File: src/rtl/vga_timing_gen.sv
// Parametrised VGA timing generator: pixel-rate divider, h/v counters
// and fully registered sync, blanking, coordinate and strobe outputs.
module vga_timing_gen #(
    parameter int H_ACTIVE = 640,
    parameter int H_FRONT  = 16,
    parameter int H_SYNC   = 96,
    parameter int H_BACK   = 48,
    parameter int V_ACTIVE = 480,
    parameter int V_FRONT  = 10,
    parameter int V_SYNC   = 2,
    parameter int V_BACK   = 33,
    parameter bit H_POL    = 1'b0,
    parameter bit V_POL    = 1'b0,
    parameter int CLK_DIV  = 2,
    parameter int CW       = 10
) (
    input  logic          CLK,
    input  logic          RESET_N,
    input  logic          EN,
    output logic          p_tick,
    output logic          sincro_horiz,
    output logic          sincro_vert,
    output logic          video_on,
    output logic [CW-1:0] pixel_X,
    output logic [CW-1:0] pixel_Y,
    output logic          line_start,
    output logic          frame_start
);

    localparam int H_TOTAL  = H_ACTIVE + H_FRONT + H_SYNC + H_BACK;
    localparam int V_TOTAL  = V_ACTIVE + V_FRONT + V_SYNC + V_BACK;
    localparam int HS_FIRST = H_ACTIVE + H_FRONT;
    localparam int HS_LAST  = HS_FIRST + H_SYNC - 1;
    localparam int VS_FIRST = V_ACTIVE + V_FRONT;
    localparam int VS_LAST  = VS_FIRST + V_SYNC - 1;
    localparam int DW       = (CLK_DIV > 1) ? $clog2(CLK_DIV) : 1;

    localparam logic [DW-1:0] DIV_LAST = DW'(CLK_DIV - 1);
    localparam logic [CW-1:0] H_LAST   = CW'(H_TOTAL - 1);
    localparam logic [CW-1:0] V_LAST   = CW'(V_TOTAL - 1);

    logic [DW-1:0] div_q, div_d;
    logic [CW-1:0] h_q, h_d;
    logic [CW-1:0] v_q, v_d;
    logic          tick;
    logic          hs_act;
    logic          vs_act;
    logic          vis;

    always_comb begin
        tick  = EN && (div_q == DIV_LAST);
        div_d = div_q;
        h_d   = h_q;
        v_d   = v_q;
        if (EN) begin
            div_d = (div_q == DIV_LAST) ? '0 : div_q + DW'(1);
        end
        if (tick) begin
            h_d = (h_q == H_LAST) ? '0 : h_q + CW'(1);
            if (h_q == H_LAST) begin
                v_d = (v_q == V_LAST) ? '0 : v_q + CW'(1);
            end
        end
    end

    // Decodes use the current counter state; outputs lag it by one CLK.
    always_comb begin
        hs_act = (int'(h_q) >= HS_FIRST) && (int'(h_q) <= HS_LAST);
        vs_act = (int'(v_q) >= VS_FIRST) && (int'(v_q) <= VS_LAST);
        vis    = (int'(h_q) < H_ACTIVE) && (int'(v_q) < V_ACTIVE);
    end

    always_ff @(posedge CLK or negedge RESET_N) begin
        if (!RESET_N) begin
            div_q        <= '0;
            h_q          <= '0;
            v_q          <= '0;
            p_tick       <= 1'b0;
            sincro_horiz <= ~H_POL;
            sincro_vert  <= ~V_POL;
            video_on     <= 1'b0;
            pixel_X      <= '0;
            pixel_Y      <= '0;
            line_start   <= 1'b0;
            frame_start  <= 1'b0;
        end else begin
            div_q        <= div_d;
            h_q          <= h_d;
            v_q          <= v_d;
            p_tick       <= tick;
            sincro_horiz <= hs_act ? H_POL : ~H_POL;
            sincro_vert  <= vs_act ? V_POL : ~V_POL;
            video_on     <= vis;
            pixel_X      <= h_q;
            pixel_Y      <= v_q;
            line_start   <= tick && (h_q == '0);
            frame_start  <= tick && (h_q == '0) && (v_q == '0);
        end
    end

endmodule

File: config.mk
export PLATFORM = asap7
export DESIGN_NAME = vga_timing_gen
export DESIGN_NICKNAME = d
export VERILOG_FILES = /design/src/rtl/vga_timing_gen.sv
export SDC_FILE = /design/constraint.sdc
export NUM_CORES = 1
export LEC_CHECK = 0
export ABC_AREA = 0
export BUFFER_PORTS_ARGS = -buffer_cell BUFx4_ASAP7_75t_R
export CAP_MARGIN = 30
export CORE_ASPECT_RATIO = 0.75
export CORE_MARGIN = 1.5
export CORE_UTILIZATION = 25
export CORNER = BC
export CTS_CLUSTER_DIAMETER = 50
export DETAILED_ROUTE_END_ITERATION = 10
export PLACE_DENSITY_LB_ADDON = 0.25
export REMOVE_ABC_BUFFERS = 1
export SYNTH_ARGS = -nofsm -noshare
export SYNTH_HDL_FRONTEND = slang
export SYNTH_SLANG_ARGS = --single-unit
File: constraint.sdc
# times in ps, capacitances in fF
create_clock -name CLK -period 230 [get_ports CLK]
set_clock_uncertainty 15 [all_clocks]
set_input_delay 0 -clock CLK [delete_from_list [all_inputs] [get_ports CLK]]
set_output_delay 0 -clock CLK [all_outputs]
set_load 2 [all_outputs]
[After elaboration in Yosys (flattened, before gate mapping)]
Cells that the tools add are included.
Operators by class
  eq/ne operators: 2
  $lt $le $gt $ge: 6
  add/subtract/negate cells: 3
  multiplexer cells: 5
  reduce and logical (&&, ||, !) cells: 9
Operator list (count)
  adder 10 x 1 -> 10 bit, second input constant: 2
  equality test 10 bit, second input constant: 2
  logical NOT 10 bit: 2
  2-to-1 mux 10 bit: 2
  greater-or-equal comparator 10 bit, second input constant: 1
  greater-or-equal comparator 10 x 9 -> 1 bit, second input constant: 1
  less-or-equal comparator 10 bit, second input constant: 1
  less-or-equal comparator 10 x 9 -> 1 bit, second input constant: 1
  less-than comparator 10 bit, second input constant: 1
  less-than comparator 10 x 9 -> 1 bit, second input constant: 1
  logical AND 1 bit: 6
  2-to-1 mux 1 bit: 3
  AND reduction 2 bit: 1
  adder 1 bit, second input constant: 1
Storage, ports and cells
  word-level logic and storage cells: 36
  output and inout bits: 26
  bits of input ports: 3
  flip-flop bits (word level): 47

[Longest topological paths before layout]
Gate-level depths: netlist (run 1).
  depth in word-level cells: 3
  depth in mapped cells: 6
  depth with buffers taken out: 4

[Worst setup path before layout (run 1)]
No wires, ideal clock.
  path type: register to register
  from: reg h_q[0]
  to: reg v_q[5]
  arrival time: 182.2 ps
  buffers on the path: 1
  clock period less this slack: 211.9 ps
  data required time: 200.3 ps
  stages on the path, launching flop included: 6
  setup slack: 18.1 ps
  setup time: 14.7 ps
  cell sequence: DFFASRHQNx1 > OR4x1 > OR4x1 > BUFx2 > OR4x1 > XNOR2x2
On the way
  cells in the longest elaborated chain, start to end: 2
Ends and longest elaborated chain
  start: declaration: line 43  | logic [CW-1:0] h_q, h_d;
  start signal: assignment: line 76  | h_q <= '0;
  start signal: assignment: line 88  | h_q <= h_d;
  equality test 10 bit: line 60  | if (h_q == H_LAST) begin
  AND reduction 2 bit (no source line)
  end signal: assignment: line 89  | v_q <= v_d;
  end: declaration: line 44  | logic [CW-1:0] v_q, v_d;
No other way between the ends.
A chain may end at the register's enable or synchronous reset.

[Worst setup path after layout (run 1)]
  from: reg h_q[3]
  to: reg v_q[7]
The elaborated chain is that of the path after synthesis.

==> impl_metrics.env, run 1 <==
export IMPL_io_buffers=28
export IMPL_ir_worst_vdd_mv=3.671
export IMPL_reg2reg_from="h_q[3]"
export IMPL_clock_latency_ps=43
export IMPL_cp_max_fo=7
export IMPL_nNetsFinal=280
export IMPL_max_slew_margin_rel_pct=51.43
export IMPL_final_util_pct=33.58
export IMPL_numCtsBuffers=5
export IMPL_power_mw=0.8540
export IMPL_ys_seq_elements=47
export IMPL_synth_warnings=1
export IMPL_leakage_nw=17.25
export IMPL_rows=34
export IMPL_drtIter0Drc=52
export IMPL_setup_ws_ps=11.38
export IMPL_grt_pass1_vias=1725
export IMPL_drt_pass1_iterations=3
export IMPL_cellPowerDensity_nw_per_um2=22110
export IMPL_nFillCells=580
export IMPL_vias_per_cell=5.384
export IMPL_place_ws_ps=15.69
export IMPL_crit_chain="OR4x1, OR4x1, BUFx3, OR5x1, XNOR2x1"
export IMPL_whs_ps=-1.802
export IMPL_routed_wl_um=539
export IMPL_drc=0
export IMPL_cp_end_kind="flop"
export IMPL_vias=1863
export IMPL_n_antenna_cell=0
export IMPL_core_area_um2=115.0
export IMPL_dpl_cell_count=332
export IMPL_setup_viol=0
export IMPL_post_route_min_period_ps=218.6
export IMPL_hpwl_um=392.7
export IMPL_outcome="complete, but fails checks"
export IMPL_crit_start="h_q[3]"
export IMPL_die_width_um=15.59
export IMPL_io_pins=29
export IMPL_cts_root_buf="BUFx4"
export IMPL_arrival_ps=233
export IMPL_cp_common_cell="OR4x1"
export IMPL_cts_resized=0
export IMPL_critPathMaxStageDelay_ps=47
export IMPL_die_area_um2=193.9
export IMPL_grt_overflow=0
export IMPL_ys_seq_area_share_pct=59.99
export IMPL_cts_tree="done"
export IMPL_critical_path_slowest_cell="DFFASRHQNx1"
export IMPL_setup_tns_final_ps=0
export IMPL_place_congestion=0.5172
export IMPL_layout_commonest_cell="INVx1"
export IMPL_syn_cell_area_um2=29.70
export IMPL_ctsLongestPathBuffers=2
export IMPL_final_antenna_net_count=0
export IMPL_final_cell_mix="48 x INVx1, 47 x DFFASRHQNx1, 47 x TIEHIx1"
export IMPL_postSynthCellCount=182
export IMPL_max_cap_violations=0
export IMPL_initial_utilization_pct=25.82
export IMPL_htreeDepth=2
export IMPL_clk_transition_reported_paths_ps=20
export IMPL_max_slew_worst_pin_slew_ps=155.4
export IMPL_drive_gt1_share_pct=27.34
export IMPL_max_freq_mhz=4574
export IMPL_dpl_cell_area_um2=37.30
export IMPL_yosysUniqueCellTypes=25
export IMPL_gr_usage_all_layers_pct=3.538
export IMPL_hold_violations=4
export IMPL_fin_cells=346
export IMPL_grt_max_degree=48
export IMPL_fp_dieH_um=12.44
export IMPL_grt_pass1_wl_um=874
export IMPL_period_share_pct=95.05
export IMPL_rsz0062_at_grt="false"
export IMPL_cts_sinks=47
export IMPL_avgRoutedWirePerCell_um=1.558
export IMPL_area_growth_pct=30.05
export IMPL_rr_worst_depth=5
export IMPL_violations="negative hold slack"
export IMPL_postSynthAreaPerCell_um2=0.1632
export IMPL_final_area_um2=38.62
export IMPL_worstPathRequired_ps=244
export IMPL_start_kind="flop"
export IMPL_drv_slew=0
export IMPL_holdCritPathClass="in2async"
export IMPL_crit_type="reg2reg"
## what timing repair did
item                      CTS  global route
setup buffers               0             0
hold buffers                6             0
hold endpoints to repair   56             0
## report_power, final
| group | internal [mW] | switching, mW |
|---|---|---|
| clock | 0.0926 | 0.0934 |
| sequential | 0.342 | 0.0386 |
| combinational | 0.152 | 0.136 |
## worst paths after layout
check	slack, ps	to
max reg2reg	11	v_q[7]
max	11	v_q[7]
max in group asynchronous	139	sincro_vert
min in group CLK	3	p_tick
min	-2	h_q[6]
min reg2reg	26	pixel_X[3]
## worst max-delay path: cells and delay by family (launching register included)
family,cells,cell delay [ps]
xor+xnor,1,10
buf+inv,1,23
flops,1,47
simple gates,3,108
## final cells by class
cell class / count / area [um^2] / area share, %
tie cells: 47 / 2.056 / 5.323
well taps: 68 / 1.983 / 5.134
multi-input cells: 78 / 9.083 / 23.52
inverters: 48 / 2.100 / 5.436
flip-flops and latches: 47 / 17.82 / 46.13
clock buffers: 8 / 0.8894 / 2.303
repair buffers: 50 / 4.695 / 12.16
## cells in the mapped netlist
library cell   n  share of area (%)
OR2x2          2               0.59
BUFx2          7                1.7
OR4x1         13                4.5
AO21x1         3               0.88
OR3x1          8                2.4
XNOR2x1        2                1.2
AND3x1         5                1.5
OA21x2         1               0.34
BUFx6f         1               0.49
OA31x2         1               0.74
AND5x1         1               0.39
OR5x1          3                1.2
AOI211x1       2                1.2
OA211x2        1               0.39
INVx1         48                7.1
NOR3x1         5                2.7
AND2x2         3               0.88
AND4x1         8                2.7
XNOR2x2       10                5.4
TIEHIx1        1               0.15
NAND3x1        1               0.54
OAI21x1        5                2.0
DFFASRHQNx1   47                 60
NOR2x1         1               0.29
NAND2x1        3               0.88
## sequential cells by signal (all words and copies together) (netlist names)
signal        count
h_q              10
pixel_X          10
pixel_Y          10
v_q              10
div_q             1
frame_start       1
line_start        1
p_tick            1
sincro_horiz      1
sincro_vert       1
video_on          1
## logic make-up (layout without fill, tap and decap cells)
group	after synthesis	in the layout	synth area share (%)
buffers and inverters	56	106	9.278
DFF	47	47	59.99
xor gates and xnor gates	12	12	6.578
and+or+nand+nor	53	53	18.51
other	1	47	0.1473
AOI/OAI and AO/OA	13	13	5.498
## layer usage
metal  vias to the layer above  GRT usage [%]  wire length, um
M7                           -              0                0
M6                           0              0                0
M5                           0          1.271               17
M4                          14          1.271               43
M3                          83          5.637              220
M2                        1049          9.326              257
M1                         717              -                -
Note: power is estimated with default switching activity, not from simulation.
==> run 2: changes to the inputs <==
--- a/config.mk
+++ b/config.mk
@@ -10,7 +10,7 @@
 export CAP_MARGIN = 30
 export CORE_ASPECT_RATIO = 0.75
 export CORE_MARGIN = 1.5
-export CORE_UTILIZATION = 25
+export CORE_UTILIZATION = 40
 export CORNER = BC
 export CTS_CLUSTER_DIAMETER = 50
 export DETAILED_ROUTE_END_ITERATION = 10
==> run 2 against run 1 <==
Against the previous run:
- sequential share of layout area is 0.83 points higher
- total power is 6.1% lower
- sequential power hardly changed
- largest cell class unchanged
- the flow now finishes without violations
- global-route usage is 1.1 points higher
- non-clock buffer count stayed put
- combinational power is 1% lower
- core utilization is 19 points higher
- largest power group unchanged
- maximum frequency is 1.5% higher
==> impl_metrics.env, run 2 (synthesized netlist as in run 1, its figures left out) <==
export IMPL_outcome="finished, final reports clean"
export IMPL_place_congestion=0.5318
export IMPL_cp_end_kind="flop"
export IMPL_cts_tree="done"
export IMPL_ir_worst_vdd_mv=6.482
export IMPL_clock_latency_ps=42
export IMPL_critical_path_slowest_cell="DFFASRHQNx1"
export IMPL_rsz0062_at_grt="false"
export IMPL_numCtsBuffers=5
export IMPL_area_growth_pct=27.74
export IMPL_clk_transition_reported_paths_ps=32
export IMPL_drtIter0Drc=72
export IMPL_p_switching_mw=0.2697
export IMPL_cts_sinks=47
export IMPL_ctsLongestPathBuffers=2
export IMPL_whs_ps=5.315
export IMPL_cts_root_buf="BUFx2"
export IMPL_reg2reg_from="h_q[2]"
export IMPL_n_antenna_cell=0
export IMPL_rr_worst_depth=5
export IMPL_crit_start="h_q[2]"
export IMPL_worstPathRequired_ps=243
export IMPL_initial_utilization_pct=41.00
export IMPL_gr_usage_all_layers_pct=4.676
export IMPL_arrival_ps=228
export IMPL_core_area_um2=72.43
export IMPL_final_cell_mix="48 x INVx1, 47 x DFFASRHQNx1, 47 x TIEHIx1"
export IMPL_seq_power_share_pct=47.4
export IMPL_vias=1840
export IMPL_max_slew_worst_pin_slew_ps=153.2
export IMPL_setup_ws_ps=14.58
export IMPL_critPathMaxStageDelay_ps=48
export IMPL_cp_common_cell="OR4x1"
export IMPL_max_freq_mhz=4642
export IMPL_switching_share_pct=33.65
export IMPL_cellPowerDensity_nw_per_um2=21130
export IMPL_start_kind="flop"
export IMPL_cts_resized=0
export IMPL_regToRegEndpoint="h_q[7]"
export IMPL_rows=27
export IMPL_io_buffers=28
export IMPL_r2r_slack_ps=15
export IMPL_grt_pass1_vias=1732
export IMPL_p_clk_share_pct=17.2
export IMPL_nNetsFinal=280
export IMPL_drv_slew=0
export IMPL_hold_violations=0
export IMPL_htreeDepth=2
export IMPL_comb_power_share_pct=35.4
export IMPL_dr_wl_m3_um=197
export IMPL_crit_chain="OR4x1, OR4x1, BUFx3, OR3x1, XNOR2x2"
export IMPL_nFillCells=400
export IMPL_max_slew_margin_rel_pct=52.12
export IMPL_crit_type="reg2reg"
export IMPL_final_util_pct=52.38
export IMPL_routed_wl_um=487
export IMPL_grt_overflow=0
export IMPL_m4_length_um=41
export IMPL_avgRoutedWirePerCell_um=1.467
export IMPL_p_int_mw=0.5318
export IMPL_drt_pass1_iterations=4
export IMPL_io_pins=29
export IMPL_die_area_um2=135.5
export IMPL_drc=0
export IMPL_setup_viol=0
export IMPL_hpwl_um=370.2
export IMPL_grt_max_degree=48
export IMPL_grt_pass1_wl_um=826
export IMPL_power_mw=0.8015
export IMPL_final_antenna_net_count=0
export IMPL_cp_max_fo=8
export IMPL_period_share_pct=93.66
export IMPL_crit_path_end="h_q[7]"
export IMPL_fp_dieH_um=10.46
export IMPL_die_width_um=12.95
export IMPL_wl_m2_um=233
export IMPL_layout_commonest_cell="INVx1"
export IMPL_leakage_nw=16.90
export IMPL_vias_per_cell=5.542
export IMPL_max_cap_violations=0
export IMPL_holdCritPathClass="in2async"
export IMPL_drive_gt1_share_pct=27.34
export IMPL_place_ws_ps=18.87
export IMPL_post_route_min_period_ps=215.4
[run 2: changes by cell type in the layout (fill, tap and decap cells not counted)]
cell,before,now
BUFx2,8,14
BUFx6f,0,1
BUFx12,1,0
INVx3,0,2
BUFx3,16,13
BUFx4,33,28
[run 2: repair_timing]
item | CTS | global route
hold endpoints to repair | 57 | 0
setup buffers | 0 | 0
hold buffers | 8 | 0
[run 2: final cells by class]
type / instances / area (um^2) / share of cell area (%)
inverters: 48 / 2.100 / 5.534
multi-input cells: 78 / 9.083 / 23.94
clock inverters: 2 / 0.1458 / 0.3843
repair buffers: 50 / 4.724 / 12.45
flip-flops and latches: 47 / 17.82 / 46.96
well taps: 54 / 1.575 / 4.151
clock buffers: 6 / 0.4374 / 1.153
tie cells: 47 / 2.056 / 5.419
[run 2: worst min path at each step]
stage / start / end / slack, ps / depth (start not counted)
6_report: RESET_N / pixel_Y[9] / 5 / 4
5_1_grt: RESET_N / pixel_Y[9] / 7 / 4
4_1_cts: RESET_N / pixel_Y[3] / 10 / 4
3_5_place_dp: RESET_N / pixel_Y[3] / 4 / 1
3_3_place_gp: RESET_N / pixel_Y[3] / 4 / 1
2_1_floorplan: RESET_N / sincro_horiz / -41 / 0
[run 2: power by group through the flow]
stage	sequential [mW]	combinational, mW	clock (mW)
after floorplan	0.402	0.154	0
after global routing	0.385	0.299	0.149
after CTS	0.381	0.286	0.142
final	0.380	0.284	0.138
after global placement	0.388	0.280	0
after detailed placement	0.389	0.281	0
[run 2: metal layers]
metal | GRT usage [%] | share of wire, %
M2 | 12.84 | 48
M3 | 7.281 | 40
M4 | 1.622 | 8.4
M5 | 1.450 | 2.9
M6 | 0 | 0
M7 | 0 | 0
[run 2: per-stage QoR]
stage / instance area, um^2 / cells / setup TNS, ps
global route: 37.94 / 332 / 0
global placement: 36.77 / 316 / 0
detailed placement: 36.77 / 316 / 0
finish: 37.94 / 332 / 0
floorplan: 31.06 / 220 / -19.30
CTS: 37.94 / 332 / 0
[run 2: critical path, delay by kind of cell, from the launching register on]
family	cells	cell delay (ps)
and+or+nand+nor	3	93
DFF	1	48
buffers and inverters	1	23
xor gates and xnor gates	1	22
==> run 3: changes to the inputs <==
--- a/config.mk
+++ b/config.mk
@@ -14,7 +14,7 @@
 export CORNER = BC
 export CTS_CLUSTER_DIAMETER = 50
 export DETAILED_ROUTE_END_ITERATION = 10
-export PLACE_DENSITY_LB_ADDON = 0.25
+export PLACE_DENSITY = 0.62
 export REMOVE_ABC_BUFFERS = 1
 export SYNTH_ARGS = -nofsm -noshare
 export SYNTH_HDL_FRONTEND = slang
==> run 3 against run 2 <==
Against the previous run:
- wire length shrank 1.6%
- maximum frequency shrank 1.2%
- sequential power is essentially flat
- highest routed layer unchanged
- cell area grew 0.58%
- clock power grew 21%
- combinational power is essentially flat
- critical endpoint is now v_q[7]
- via count shrank 0.11%
==> impl_metrics.env, run 3 (synthesized netlist as in run 1, its figures left out) <==
export IMPL_fp_dieH_um=10.46
export IMPL_final_cell_mix="48 x INVx1, 47 x DFFASRHQNx1, 47 x TIEHIx1"
export IMPL_cp_common_cell="OR4x1"
export IMPL_clk_transition_reported_paths_ps=34
export IMPL_hold_violations=0
export IMPL_max_cap_violations=0
export IMPL_rsz0062_at_grt="false"
export IMPL_holdCritPathClass="in2async"
export IMPL_io_pins=29
export IMPL_drtIter0Drc=39
export IMPL_die_area_um2=135.5
export IMPL_grt_overflow=0
export IMPL_cts_tree="done"
export IMPL_drt_pass1_iterations=3
export IMPL_drv_slew=0
export IMPL_numCtsBuffers=5
export IMPL_grt_pass1_wl_um=805
export IMPL_max_slew_worst_pin_slew_ps=155.4
export IMPL_critPathMaxStageDelay_ps=50
export IMPL_nFillCells=386
export IMPL_post_route_min_period_ps=218.1
export IMPL_avgRoutedWirePerCell_um=1.438
export IMPL_clock_latency_ps=42
export IMPL_grt_pass1_vias=1670
export IMPL_core_area_um2=72.43
export IMPL_grt_max_degree=48
export IMPL_nNetsFinal=281
export IMPL_cts_setup_buffers=0
export IMPL_vias=1838
export IMPL_power_mw=0.8325
export IMPL_max_freq_mhz=4584
export IMPL_arrival_ps=231
export IMPL_n_antenna_cell=0
export IMPL_cts_root_buf="BUFx2"
export IMPL_initial_utilization_pct=41.00
export IMPL_crit_type="reg2reg"
export IMPL_routed_wl_um=479
export IMPL_cellPowerDensity_nw_per_um2=21820
export IMPL_htreeDepth=2
export IMPL_vias_per_cell=5.520
export IMPL_hpwl_um=371.6
export IMPL_area_growth_pct=28.48
export IMPL_ir_worst_vdd_mv=6.197
export IMPL_place_ws_ps=18.37
export IMPL_cts_sinks=47
export IMPL_drc=0
export IMPL_cp_end_kind="flop"
export IMPL_cp_max_fo=6
export IMPL_start_kind="flop"
export IMPL_layout_commonest_cell="INVx1"
export IMPL_rows=27
export IMPL_outcome="finished, final reports clean"
export IMPL_max_slew_margin_rel_pct=51.44
export IMPL_gr_usage_all_layers_pct=4.604
export IMPL_ctsLongestPathBuffers=2
export IMPL_final_antenna_net_count=0
export IMPL_worstPathRequired_ps=242
export IMPL_crit_chain="OR4x1, OR4x1, BUFx3, OR5x1, XNOR2x1"
export IMPL_setup_viol=0
export IMPL_die_width_um=12.95
export IMPL_period_share_pct=94.84
export IMPL_leakage_nw=17.06
export IMPL_place_congestion=0.5469
export IMPL_critical_path_slowest_cell="DFFASRHQNx1"
export IMPL_setup_ws_ps=11.86
export IMPL_io_buffers=28
export IMPL_drive_gt1_share_pct=27.60
[run 3: final timing paths]
kind                          from      endpoint  slack (ps)  cells past startpoint
max reg2reg                 h_q[3]        v_q[7]          12                      5
max                         h_q[3]        v_q[7]          12                      5
min                        RESET_N    pixel_Y[3]           4                      4
min reg2reg                 h_q[3]    pixel_X[3]          23                      1
min in group CLK                EN         div_q          11                      6
max in group asynchronous  RESET_N  sincro_horiz         139                      4
[run 3: layout make-up]
class | instances | area [um^2] | area share, %
flip-flops and latches | 47 | 17.82 | 46.69
well taps | 54 | 1.575 | 4.127
tie cells | 47 | 2.056 | 5.388
inverters | 48 | 2.100 | 5.502
repair buffers | 51 | 4.753 | 12.46
multi-input cells | 78 | 9.083 | 23.81
clock buffers | 6 | 0.5978 | 1.567
clock inverters | 2 | 0.1750 | 0.4585
[run 3: power by group]
| part | internal [mW] | switching, mW | total, mW |
|---|---|---|---|
| registers | 0.341 | 0.0389 | 0.380 |
| clock network | 0.0658 | 0.102 | 0.167 |
| logic | 0.151 | 0.134 | 0.285 |
[run 3: routing by layer]
metal / GRT usage (%) / wire length, um / vias to the layer above
M1: - / - / 719
M2: 12.52 / 224 / 1008
M3: 7.258 / 198 / 98
M4: 1.622 / 43 / 13
M5: 1.420 / 12 / 0
M6: 0 / 0 / 0
M7: 0 / 0 / -
[run 3: per-stage QoR]
stage	std cells	utilization, %	hold WS [ps]	setup TNS, ps	instance area (um^2)
floorplan	220	-	-40.79	-19.30	31.06
global placement	317	50.81	3.470	0	36.80
detailed placement	317	50.81	3.562	0	36.80
CTS	332	52.58	0.3910	0	38.08
global route	333	52.68	9.131	0	38.16
finish	333	52.68	3.789	0	38.16
[run 3: repair_timing]
action | CTS | global route
resized for setup | 0 | 0
endpoints found under the hold margin | 57 | 1
hold buffers | 7 | 1
[run 3: worst max-delay path, delay by kind of cell, from the launching register on]
kind,cells,cell delay [ps]
simple gates,3,107
flops,1,50
buf+inv,1,21
xor+xnor,1,10
